### config.mk
export PLATFORM = asap7
export DESIGN_NAME = vend_ctrl
export DESIGN_NICKNAME = d
export VERILOG_FILES = /design/src/rtl/vend_pkg.sv /design/src/rtl/vend_coin_decode.sv /design/src/rtl/vend_ctrl.sv
export SDC_FILE = /design/constraint.sdc
export NUM_CORES = 1
export LEC_CHECK = 0
export ABC_AREA = 1
export BUFFER_PORTS_ARGS = -buffer_cell BUFx3_ASAP7_75t_R
export CORE_MARGIN = 1.5
export CORE_UTILIZATION = 50
export CORNER = TC
export DETAILED_ROUTE_END_ITERATION = 6
export PLACE_DENSITY = 0.72
export SYNTH_ARGS = -nofsm -noshare
export SYNTH_HDL_FRONTEND = slang
export SYNTH_HIERARCHICAL = 1
export SYNTH_MINIMUM_KEEP_SIZE = 0
export SYNTH_SLANG_ARGS = --single-unit
### constraint.sdc
# times in ps, capacitances in fF
create_clock -name clk -period 470 [get_ports clk]
set_clock_uncertainty 20 [all_clocks]
set_input_delay 23.5 -clock clk [delete_from_list [all_inputs] [get_ports clk]]
set_output_delay 23.5 -clock clk [all_outputs]
set_load 1 [all_outputs]
### src/rtl/vend_pkg.sv
// Shared types, coin values and price lookup for the vending controller.
package vend_pkg;

    typedef enum logic [1:0] {
        IDLE   = 2'd0,
        ACCUM  = 2'd1,
        VEND   = 2'd2,
        CHANGE = 2'd3
    } state_t;

    localparam int unsigned COIN_W = 3;

    localparam logic [COIN_W-1:0] NICKEL  = 3'd1;
    localparam logic [COIN_W-1:0] DIME    = 3'd2;
    localparam logic [COIN_W-1:0] QUARTER = 3'd5;

    localparam int unsigned PRICE_VEC_W = 256;
    localparam int unsigned PRICE_MAX_W = 16;

    // Extract entry idx of width w from a flat, zero-extended price vector.
    function automatic logic [PRICE_MAX_W-1:0] price_at(
        input logic [PRICE_VEC_W-1:0] prices,
        input int unsigned            idx,
        input int unsigned            w
    );
        logic [PRICE_VEC_W-1:0] shifted;
        shifted = prices >> (idx * w);
        return PRICE_MAX_W'(shifted) & PRICE_MAX_W'((32'd1 << w) - 32'd1);
    endfunction

endpackage

### src/rtl/vend_coin_decode.sv
// One-hot check of the coin strobes; yields the accepted coin value.
module vend_coin_decode
    import vend_pkg::*;
(
    input  logic              n,
    input  logic              d,
    input  logic              q,
    output logic              coin_valid,
    output logic              multi_coin,
    output logic [COIN_W-1:0] coin_value
);

    always_comb begin
        coin_valid = 1'b0;
        multi_coin = 1'b0;
        coin_value = '0;
        unique case ({q, d, n})
            3'b000: ;
            3'b001: begin coin_valid = 1'b1; coin_value = NICKEL;  end
            3'b010: begin coin_valid = 1'b1; coin_value = DIME;    end
            3'b100: begin coin_valid = 1'b1; coin_value = QUARTER; end
            default: multi_coin = 1'b1;
        endcase
    end

endmodule

### src/rtl/vend_ctrl.sv
// Parametrised vending controller: credit, vend handshake, nickel change.
// Optional cancel/refund input enabled by defining VEND_CANCEL_EN.
module vend_ctrl
    import vend_pkg::*;
#(
    parameter int unsigned CREDIT_W   = 5,
    parameter int unsigned MAX_CREDIT = 20,
    parameter int unsigned NUM_PROD   = 3,
    parameter int unsigned SEL_W      = 2,
    parameter logic [NUM_PROD*CREDIT_W-1:0] PRICES = {5'd6, 5'd4, 5'd2}
) (
    input  logic                clk,
    input  logic                reset,
    input  logic                n,
    input  logic                d,
    input  logic                q,
    input  logic                D,
    input  logic [SEL_W-1:0]    sel,
    input  logic                disp_ready,
    output logic                disp_valid,
    output logic [SEL_W-1:0]    disp_id,
    output logic                change_pulse,
    output logic                coin_reject,
    output logic                deny,
    output logic [CREDIT_W-1:0] credit,
    output logic                busy
`ifdef VEND_CANCEL_EN
    ,
    input  logic                cancel
`endif
);

    localparam int unsigned SUM_W = CREDIT_W + 1;

    state_t              state_q, state_d;
    logic [CREDIT_W-1:0] credit_d;
    logic [SEL_W-1:0]    disp_id_d;
    logic                disp_valid_d, change_pulse_d, coin_reject_d, deny_d, busy_d;

    logic                coin_valid, multi_coin, any_coin;
    logic [COIN_W-1:0]   coin_value;
    logic [SUM_W-1:0]    coin_sum;
    logic                coin_fits;
    logic [CREDIT_W-1:0] sel_price;
    logic                vend_ok;
    logic                cancel_req;

`ifdef VEND_CANCEL_EN
    assign cancel_req = cancel;
`else
    assign cancel_req = 1'b0;
`endif

    vend_coin_decode u_coin_decode (
        .n          (n),
        .d          (d),
        .q          (q),
        .coin_valid (coin_valid),
        .multi_coin (multi_coin),
        .coin_value (coin_value)
    );

    assign any_coin  = coin_valid | multi_coin;
    assign coin_sum  = SUM_W'(credit) + SUM_W'(coin_value);
    assign coin_fits = coin_sum <= SUM_W'(MAX_CREDIT);
    // Out-of-range selects read zero-padding, but sel range is checked before use.
    assign sel_price = CREDIT_W'(price_at(PRICE_VEC_W'(PRICES), 32'(sel), CREDIT_W));
    assign vend_ok   = D && (32'(sel) < NUM_PROD) && (credit >= sel_price);

    always_ff @(posedge clk) begin
        if (reset) begin
            state_q      <= IDLE;
            credit       <= '0;
            disp_valid   <= 1'b0;
            disp_id      <= '0;
            change_pulse <= 1'b0;
            coin_reject  <= 1'b0;
            deny         <= 1'b0;
            busy         <= 1'b0;
        end else begin
            state_q      <= state_d;
            credit       <= credit_d;
            disp_valid   <= disp_valid_d;
            disp_id      <= disp_id_d;
            change_pulse <= change_pulse_d;
            coin_reject  <= coin_reject_d;
            deny         <= deny_d;
            busy         <= busy_d;
        end
    end

    always_comb begin
        state_d        = state_q;
        credit_d       = credit;
        disp_valid_d   = 1'b0;
        disp_id_d      = '0;
        change_pulse_d = 1'b0;
        coin_reject_d  = 1'b0;
        deny_d         = 1'b0;

        unique case (state_q)
            IDLE, ACCUM: begin
                if (cancel_req && state_q == ACCUM) begin
                    state_d       = CHANGE;
                    coin_reject_d = any_coin;
                end else if (vend_ok) begin
                    // Vend wins over a same-cycle coin; price taken from pre-coin credit.
                    state_d       = VEND;
                    credit_d      = credit - sel_price;
                    disp_valid_d  = 1'b1;
                    disp_id_d     = sel;
                    coin_reject_d = any_coin;
                end else begin
                    deny_d = D;
                    if (multi_coin || (coin_valid && !coin_fits)) begin
                        coin_reject_d = 1'b1;
                    end else if (coin_valid) begin
                        credit_d = CREDIT_W'(coin_sum);
                        state_d  = ACCUM;
                    end
                end
            end
            VEND: begin
                coin_reject_d = any_coin;
                if (disp_ready) begin
                    state_d = (credit != '0) ? CHANGE : IDLE;
                end else begin
                    disp_valid_d = 1'b1;
                    disp_id_d    = disp_id;
                end
            end
            CHANGE: begin
                coin_reject_d = any_coin;
                if (credit != '0) begin
                    change_pulse_d = 1'b1;
                    credit_d       = credit - CREDIT_W'(1);
                    if (credit == CREDIT_W'(1)) state_d = IDLE;
                end else begin
                    state_d = IDLE;
                end
            end
            default: state_d = IDLE;
        endcase

        busy_d = (state_d == VEND) || (state_d == CHANGE);
    end

endmodule

Yosys cells after proc, flatten, opt, wreduce, memory -nomap -nowiden
Index checks and enable logic that the tools add are counted.
{"block": "word_totals", "elab_cells": 75, "in_bits": 9, "regBits": 14, "out_inout_bits": 12}
{"block": "classes", "add_sub_neg": 3, "n_reduce_logical": 17, "n_shift": 1, "n_eq_ne": 13, "multipliers": 1, "n_lt_le_gt_ge": 3, "bitwise_logic": 3, "n_mux": 26}
{"op": "5-bit two-way mux", "n": 4}
{"op": "2-bit two-way mux", "n": 9}
{"op": "13-bit by 5-bit >> shifter with 5-bit output, first input constant", "n": 1}
{"op": "5-bit one-hot mux with 2 select lines", "n": 1}
{"op": "3-bit one-hot mux with 3 select lines", "n": 1}
{"op": "2-bit == test, second input constant", "n": 4}
{"op": "1-bit two-way mux", "n": 7}
{"op": "5-bit by 3-bit adder with 6-bit output", "n": 1}
{"op": "6-bit by 5-bit less-or-equal comparator with 1-bit output, second input constant", "n": 1}
{"op": "3-bit != test, second input constant", "n": 2}
{"op": "2-bit one-hot mux with 3 select lines", "n": 1}
{"op": "2-bit OR reduction", "n": 3}
{"op": "3-bit OR reduction", "n": 2}
{"op": "5-bit by 1-bit == test with 1-bit output, second input constant", "n": 1}
{"op": "5-bit greater-or-equal comparator", "n": 1}
{"op": "2-bit by 3-bit multiplier with 5-bit output, second input constant", "n": 1}
{"op": "5-bit nonzero test", "n": 1}
{"op": "5-bit by 1-bit subtractor with 5-bit output, second input constant", "n": 1}
{"op": "5-bit subtractor", "n": 1}
{"op": "2-bit != test, second input constant", "n": 2}
{"op": "1-bit one-hot mux with 2 select lines", "n": 2}
{"op": "2-bit one-hot mux with 2 select lines", "n": 1}
{"op": "4-bit AND reduction", "n": 1}
{"op": "4-bit OR reduction", "n": 1}
{"op": "13 further kinds", "n": 17}

Depth between registers and ports, before layout
Gate-level depths: netlist of run 1.
{"block": "logic_depth", "depth_word": 12, "ltp_mapped": 14, "depth_no_buf": 14}

Cells and area by module
Netlist of run 1, hierarchy kept.
{"mod": "vend_ctrl", "cells_each": 160, "seq_area_each_um2": 3.791, "n_inst": 1, "area_per_inst_um2": 18.385}
{"mod": "vend_coin_decode", "cells_each": 12, "seq_area_each_um2": 0.000, "n_inst": 1, "area_per_inst_um2": 1.254}

Worst setup path before layout of run 1
No wires, ideal clock.
{"block": "synth_path", "path_type": "flip-flop to flip-flop", "from": "reg credit[1]", "to": "reg credit[4]", "t_required_ps": 428.8, "n_path_buf": 2, "t_arrival_ps": 332.8, "setup_time_ps": 21.2, "path_stages_with_launch": 14, "slack_ps": 96.0, "synth_period_minus_slack_ps": 374.0, "path_cell_list": "DFFHQNx1 > BUFx6f > INVx5 > OR2x2 > FAx1 > AND2x4 > AOI21x1 > NOR2x2 > INVx2 > OA21x2 > BUFx6f > INVx2 > OAI21x1 > AOI21x1"}
{"block": "synth_between", "elab_chain_len": 7, "word_cells_on_any_way": 19, "cone_classes": "add/sub: 3; order compare: 2; eq/ne: 3; mux: 5; reduce/logical: 6"}
{"element": "start: declaration", "line": "vend_ctrl.sv:25", "source": "output logic [CREDIT_W-1:0] credit,"}
{"element": "start signal: assignment", "line": "vend_ctrl.sv:82", "source": "credit <= credit_d;"}
{"element": "5-bit by 3-bit adder with 6-bit output", "line": "vend_ctrl.sv:64", "source": "assign coin_sum = SUM_W'(credit) + SUM_W'(coin_value);"}
{"element": "6-bit by 5-bit less-or-equal comparator with 1-bit output", "line": "vend_ctrl.sv:65", "source": "assign coin_fits = coin_sum <= SUM_W'(MAX_CREDIT);"}
{"element": "1-bit zero test", "line": "vend_ctrl.sv:115", "source": "if (multi_coin || (coin_valid && !coin_fits)) begin"}
{"element": "1-bit logical AND", "line": "vend_ctrl.sv:115"}
{"element": "1-bit logical OR", "line": "vend_ctrl.sv:115"}
{"element": "3-bit != test (no line)"}
{"element": "4-bit AND reduction (no line)"}
Several ways; a longest one is shown, not always the timed one. The select of a mux whose other input is x is not followed.
A chain may end at the register's enable or synchronous reset.

Worst setup path after layout of run 1
{"block": "layout_path", "from": "reg credit[1]", "to": "reg credit[3]"}
The elaborated chain is that of the path after synthesis.

==> results, run 1 <==
- The flow ran to the end, and the final reports show no timing, DRC or antenna violations.
- 0 antenna diodes ended up in the layout.
- During I/O placement, the number of pins put on the boundary was 21.
- The final-report hold violation count is 0.
- The via count of the first global-routing pass is 1352.
- Yosys printed 33 warnings.
- The critical path in this run is classified as flop to flop.
- Setup repair after global routing left no endpoint under its margin.
- For this design the ratio of total power to cell area is 4913 mW/mm^2.
- From bottom edge to top edge, the die measures 9.267 um.
- The routed length per instance is 1.534 um.
- The aggregate routed wire length is 365 um.
- The combinational cell fraction of total power is 0.465.
- After synthesis, the cell types taking the most area are DFFHQNx1, OAI21x1, AOI21x1.
- The critical path endpoint category is a flop.
- For this run, design rule violations remaining after detail routing come to 0.
- The via count of the routed design is 1442.
- The share of the clock period used by the worst path after layout is 0.9032.
- The insertion delay to the later sink of the worst-skew pair is 41 ps.
- The overflow left after global routing is 0.
- The pre-antenna-repair detailed-routing pass consisted of 2 iterations.
- Synthesis produced a netlist with a net count of 183.
- The detailed router finished its first iteration with 23 violations.
- After legalization and detailed placement, the total HPWL measured 311 um.
- The achievable clock frequency is 2.356 GHz.
- The synthesized netlist contains 30 unique library cells.
- The mapped netlist covers 19.64 sq um.
- CTS built an H-tree with a depth of 1.
- The slew of the pin with the lowest slew margin is 96.71 ps.
- Synthesis inferred 13 register bits.
- The worst path in the final design needs a cycle of 424.5 ps, including I/O delays and setup.
- The number of buffers on the longest clock path is 2.
- The dominant register cell in the synthesized netlist is DFFHQNx1.
- Among all stages on the critical path, the largest delay is contributed by DFFHQNx1.
- The overall power of the completed layout is 110.7 uW.
- The leading cell type by number of instances after synthesis is INVx1.
- The classification of the worst-slack hold path is input pin to flop.
- The area added between synthesis and finish is 14.70%.
- The filler cells instantiated in the layout total 190.
- In the synthesized netlist, the number of instances is 172.
- In this run the horizontal extent of the chip is 9.267 um.
- Among cell families on the critical path, the largest total delay comes from simple AND/OR/NAND/NOR gates.
- The global-route total usage across every layer is 0.05357.
- The final antenna-violating net count is 0.
- The weighted congestion at the end of routability-driven global placement is 0.5098.
- The count of buffers added by post-CTS timing repair for setup is 0.
- The share of the Yosys chip area taken by registers is 0.1930.
- The placeable core region is 36.89 sq um.
- The total CTS buffers is 3.
- Data arrives at the worst endpoint at 433 ps.
- In the final timing run, aggregate negative setup slack is 0 ps.
- The initialized floorplan defines 22 standard-cell rows.
- The layout cell share with drive strength beyond 1 is 0.3247.
- At the worst endpoint, the required time is 479 ps.
- The biggest area consumer among synthesized cells is DFFHQNx1.
- The largest fanout of any net on the critical path is 9.
- The CTS tree is built.
- Dividing the synthesized area by the synthesized cell count gives 0.1142 sq um.
- Max-cap violations in this run came to 0.
- The largest single stage delay on the critical path is 94 ps.
- Of the total power, the share spent switching nets is 0.4053.
- The first-pass GRT wire length is 613 um.
- The type of origin of the critical path is a flop.
- Cell internal power was estimated by the tool at 65.80 uW.
- The clock slew at the register clock pins of the worst setup and hold paths is 24 ps.
- The number of hold buffers added after CTS is 4.
- Entering global routing, the biggest net connects 10 pins.
- The final cell area excluding filler cells is 22.53 sq um.
- In the synthesized netlist the async set-or-reset flop fraction comes to 0.
- After layout, the worst setup slack is 45.49 ps.
- The total of endpoints with negative setup slack in the final report is 0.
- The number of sinks on the clock net is 13.
- In this run the power spent charging and discharging nets is 44.85 uW.
- In this run the tool buffered the top-level ports with 20 buffer cells.
- At the end of the flow, the number of nets in the layout was 206.
- The ratio of routed vias to standard cells is 6.059.
- Summing all placed instances gives a cell area of 21.94 sq um.
- The share of total power dissipated in sequential elements is 0.364.
- The worst-case headroom to the max-slew limit is 0.6978.
- After synthesis, the most frequently instantiated cells are INVx1, NAND2x1, OAI21x1, AOI21x1.
- The number of gates given a new drive strength after cts is 0.
- The share of total power dissipated in the clock network is 0.171.
- Walking the worst path, the cells encountered are INVx5 > OR2x2 > FAx1 > AND2x4 > AOI21x1 > NOR2x2 > INVx2 > NOR2x1 > INVx1 > OAI21x1 > OAI21x1 > AOI21x1.
- The floorplan step defined a die boundary enclosing 85.88 sq um.
- The worst-case IR drop observed on VDD is 0.001932 V.
- The worst setup timing slack at the placement stage is 49.71 ps.
- The cell at the root of the clock tree is BUFx2.
- The initial standard-cell utilization of the core is 0.5324.
- The number of buffers and inverters on the critical path is 3.
- The share of Yosys cell area claimed by the top area cell type is 0.1930.
- The final max-slew violation count is 0.
- The analysis attributes to cell leakage a power of 0.02034 uW.
[layer usage]
metal,wire length (um),up-vias,global-route usage
M5,12,0,0.01263
M3,178,78,0.1055
M2,137,756,0.1170
M1,-,593,-
M4,37,15,0.02486
M7,0,-,0
M6,0,0,0
[path summary, 6_finish.rpt]
path                   start         end  slack (ps)  depth (start not counted)
setup / recovery   credit[1]   credit[3]          45                         12
hold reg to reg   disp_id[0]  disp_id[0]          61                          3
hold / removal        sel[1]  disp_id[1]           4                          3
setup reg to reg   credit[1]   credit[3]          45                         12
[flip-flops by register name, summed over array words and instances, names as in the netlist]
name,flops
change_pulse,1
busy,1
coin_reject,1
disp_id,2
deny,1
state_q,1
credit,5
disp_valid,1
[worst register-to-register path, stage delays in order (launching register included)]
cell      delay, ps
DFFHQNx1         94
INVx5            25
OR2x2            34
FAx1             33
AND2x4           31
AOI21x1          33
NOR2x2           34
INVx2            15
NOR2x1           16
INVx1            13
OAI21x1          32
OAI21x1          19
AOI21x1          14
[cell families after synthesis]
group,share of synthesized area
simple gates,0.3571
compound gates,0.2673
buf+inv,0.1299
flops,0.1930
xor+xnor,0.02450
fa+ha+maj,0.02821
[stage by stage]
stage	cells	hold WS, ps	util
2_1_floorplan	172	6.072	-
3_3_place_gp	230	23.50	0.5949
3_5_place_dp	230	23.43	0.5949
4_1_cts	238	4.324	0.6107
5_1_grt	238	2.113	0.6107
6_report	238	4.114	0.6107
[area by class of cell]
class | count | area (sq um) | area share
flip-flops and latches | 13 | 3.791 | 0.1683
repair buffers | 24 | 2.041 | 0.09061
multi-input cells | 118 | 13.30 | 0.5903
well taps | 44 | 1.283 | 0.05696
clock buffers | 4 | 0.2916 | 0.01294
inverters | 35 | 1.823 | 0.08091
[placed cells by master, fill, tap and decap left out, drive strengths merged, types with 2 or more instances in the layout]
cell    count
AND3        8
XNOR2       2
AO32        3
AOI21      14
FA          2
OAI21      15
BUF        28
NOR2       14
AND2       11
AO21        8
AOI22       2
OR3         2
OA21        2
NAND2      19
NAND3      10
INV        35
DFFHQN     13
[power by group through the flow]
stage / Combinational [uW] / Clock, uW / Sequential [uW]
detailed placement: 50.8 / 0 / 41.6
global placement: 50.4 / 0 / 41.6
global route: 53.7 / 20.2 / 40.4
floorplan: 46.8 / 0 / 39.4
CTS: 51.6 / 19.1 / 40.2
finish: 51.5 / 19.0 / 40.2
Note: power is estimated with default switching activity, not from simulation.
==> inputs of run 2 (changes only) <==
ABC_AREA = unset   (was 1)
PLACE_DENSITY = 0.73   (was 0.72)
==> run 2 against run 1 <==
  * The flow now finishes with violations (negative hold slack)
  * Register-to-register slack worse by 3 ps
  * Final cell count is 14% lower
  * Global-route usage is 0.081 points lower
  * Worst setup slack got worse by 3.0 ps
  * Synthesized cell count shrank 17%
  * Largest cell class unchanged
  * Largest power group unchanged
==> results, run 2 <==
- The flow ran to the end, but the final reports show violations.
- The final reports fail on negative hold slack.
- The layout cell share with drive strength beyond 1 is 0.3879.
- The number of iterations in the first detailed-routing pass is 2.
- INVx1 is the most common cell in the netlist.
- The overflow left after global routing is 0.
- Leaving out fill and tap cells, the most frequent cells in the layout are INVx1, BUFx3, DFFHQNx1.
- The setup TNS after final layout is 0 ps.
- Detailed routing inserted a total of 1257 vias.
- The total power per unit cell area is 10210 mW/mm^2.
- The critical path start-end classification is flop to flop.
- The placeable core region is 30.33 sq um.
- The worst IR drop on VDD is 0.005118 V.
- The most used flip-flop cell after synthesis is DFFHQNx1.
- Sorting the synthesized cells by area gives the leading types as DFFHQNx1, AO21x1, OAI21x1.
- The ratio of routed vias to standard cells is 6.132.
- The row count is 20.
- The insertion delay to the later sink of the worst-skew pair is 42 ps.
- After detailed routing, the number of remaining DRC violations is 0.
- The die outline area is 75.13 sq um.
- Of the total power, the share spent switching nets is 0.4182.
- The wire-length estimate of the detail-placed layout is 257.4 um.
- The top register by number of flip-flops is credit.
- The number of warning messages in the yosys log is 33.
- For the pin with the worst max-slew slack, the measured transition is 93.79 ps.
- Once detail routing completed, the nets flagged for antenna violations numbered 0.
- The worst setup path is captured at a flop.
- Entering global routing, the biggest net connects 11 pins.
- The completed layout was analyzed and its total power is 195.9 uW.
- The worst slack on hold paths is -0.3168 ps.
- Clock-pin slew was measured on the worst setup and hold paths at 24 ps.
- The number of different library cells used by synthesis comes to 30.
- At the end of routability-driven placement, the weighted congestion stood at 0.5090.
- Of the total power, registers draw 0.320.
- The routed length per instance is 1.537 um.
- The number of primary I/O pins is 21.
- The global-route total usage across every layer is 0.05275.
- The final max-slew violation count is 0.
- The routed length on M3 is 147 um.
- Dividing the final minimum period by the clock period gives 0.9097.
- Buffers added to address setup during post-CTS repair amount to 0.
- STA classifies the critical path startpoint as a flop.
- The aggregate routed wire length is 315 um.
- The per-instance average area after synthesis is 0.1131 sq um.
- From synthesis to final layout, the design area changed by 19.42%.
- The number of nets handed over by synthesis was 153.
- After detailed placement, the design holds a cell count of 196.
- Of all cell types, the one taking the most synthesized area is DFFHQNx1.
- The initial standard-cell utilization of the core is 0.5298.
- TritonCTS built the clock tree.
- By count the netlist is led by INVx1, DFFHQNx1, AO21x1, OA21x2, OAI21x1.
- The share of total power dissipated in the clock network is 0.098.
- The post-synthesis cell area is 16.07 sq um.
- The max-cap violation count is 0.
- The final-report hold violation count is 1.
- The min-delay analysis places its worst path in the category input pin to flop.
- The number of buffers on the longest clock path is 2.
- Measured against its own limit, the worst slew margin works out to 0.7069.
- The design internal power is 113.9 uW.
- The largest fanout of any net on the critical path is 8.
- In the detailed route, the total length drawn on M4 is 29 um.
- The tree built by TritonCTS fans out to 13 sinks.
- Synthesis produced a netlist whose cell count is 142.
- The tree is rooted in a BUFx2.
- Data on the critical path is required at its endpoint by 483 ps.
- Clock tree synthesis inserted a total of 3 buffers.
- Of the post-synthesis cell area, the dominant cell type holds 0.2359.
- The H-tree depth reported by CTS is 1.
- The width of the chip is 8.668 um.
- In the final layout, the registers with the most flip-flops are credit (5), disp_id (2).
- The via count of the first global-routing pass is 1123.
- The fraction of the core area covered by cells at the end of the flow is 0.6327.
- The flop and latch count out of synthesis is 13.
- The combinational cell fraction of total power is 0.582.
- The number of I/O port buffers is 20.
- The first-pass GRT wire length is 524 um.
- The post-layout minimum cycle time is 427.6 ps.
- After the flow finishes, the layout carries non-filler instances totaling 205.
- For this run, the post-layout net count is 177.
- The count of routing violations after the opening detailed-route iteration is 18.
- The post-route M2 wirelength is 128 um.
- Setup repair after global routing left no endpoint under its margin.
- The data arrival time at the worst-slack endpoint is 441 ps.
- The proportion of register bits with asynchronous set or reset after synthesis is 0.
- The net switching power figure is 81.91 uW.
- The repair_antennas step left the layout with diodes totalling 0.
- The static leakage power is 0.01659 uW.
- The height of the die is 8.668 um.
- Based on the critical path, the design can be clocked at up to 2.339 GHz.
- The total of endpoints with negative setup slack in the final report is 0.
- The sequential cell area fraction in the yosys report is 0.2359.
- Leaving out fill and tap cells, the most frequent cell in the layout is INVx1.
- The register with the most flip-flops in the layout has 5 of them.
[run 2: area by class of cell]
type                    instances  area (sq um)
fillers                       165         11.14
well taps                      40         1.166
repair buffers                 25         2.114
inverters                      25         1.196
flip-flops and latches         13         3.791
clock buffers                   4        0.2916
multi-input cells              98         10.63
[run 2: critical path: stages, from the launching register on]
cell	delay, ps
DFFHQNx1	74
INVx4	20
NAND2x1	19
FAx1	57
NOR2x1	26
OR3x1	31
OA211x2	39
OA211x2	36
OAI21x1	39
AO21x1	27
AND3x2	27
[run 2: repair_timing]
action	in CTS	in global routing
endpoints found under the hold margin	9	0
hold buffers	5	0
endpoints found under the setup margin	0	0
resized for setup	0	0
[run 2: power by group through the flow]
stage	sequential (uW)	clock, uW	combinational (uW)
global placement	63.9	0	113
detailed placement	63.7	0	114
floorplan	53.9	0	104
finish	62.7	19.2	114
global route	63.6	20.8	119
CTS	62.4	19.4	114
[run 2: through the flow]
step	worst slack [ps]	cell area, sq um
floorplan	57.35	16.07
global placement	38.74	18.53
detailed placement	34.73	18.53
CTS	42.40	19.19
global route	29.32	19.19
finish	42.45	19.19
[run 2: worst paths after layout]
kind	startpoint	end	slack, ps	cells after the start
max	credit[0]	credit[4]	42	10
min	reset	disp_valid	-0.3	3
max reg2reg	credit[0]	credit[4]	42	10
min reg2reg	busy	deny	62	1
[run 2: routing by layer]
layer,share of wire,GRT usage,up-vias
M6,0,0,0
M5,0.032,0.02543,0
M4,0.092,0.01438,9
M1,-,-,515
M3,0.47,0.09685,62
M7,0,0,-
M2,0.41,0.1211,671
[run 2: logic make-up (layout without fill, tap and decap cells)]
group / Yosys count / count (layout) / share of synthesized area
fa+ha+maj: 2 / 2 / 0.02541
compound gates: 49 / 49 / 0.3394
xor+xnor: 7 / 7 / 0.07260
flops: 13 / 13 / 0.2359
simple gates: 40 / 40 / 0.2241
buf+inv: 31 / 54 / 0.1025
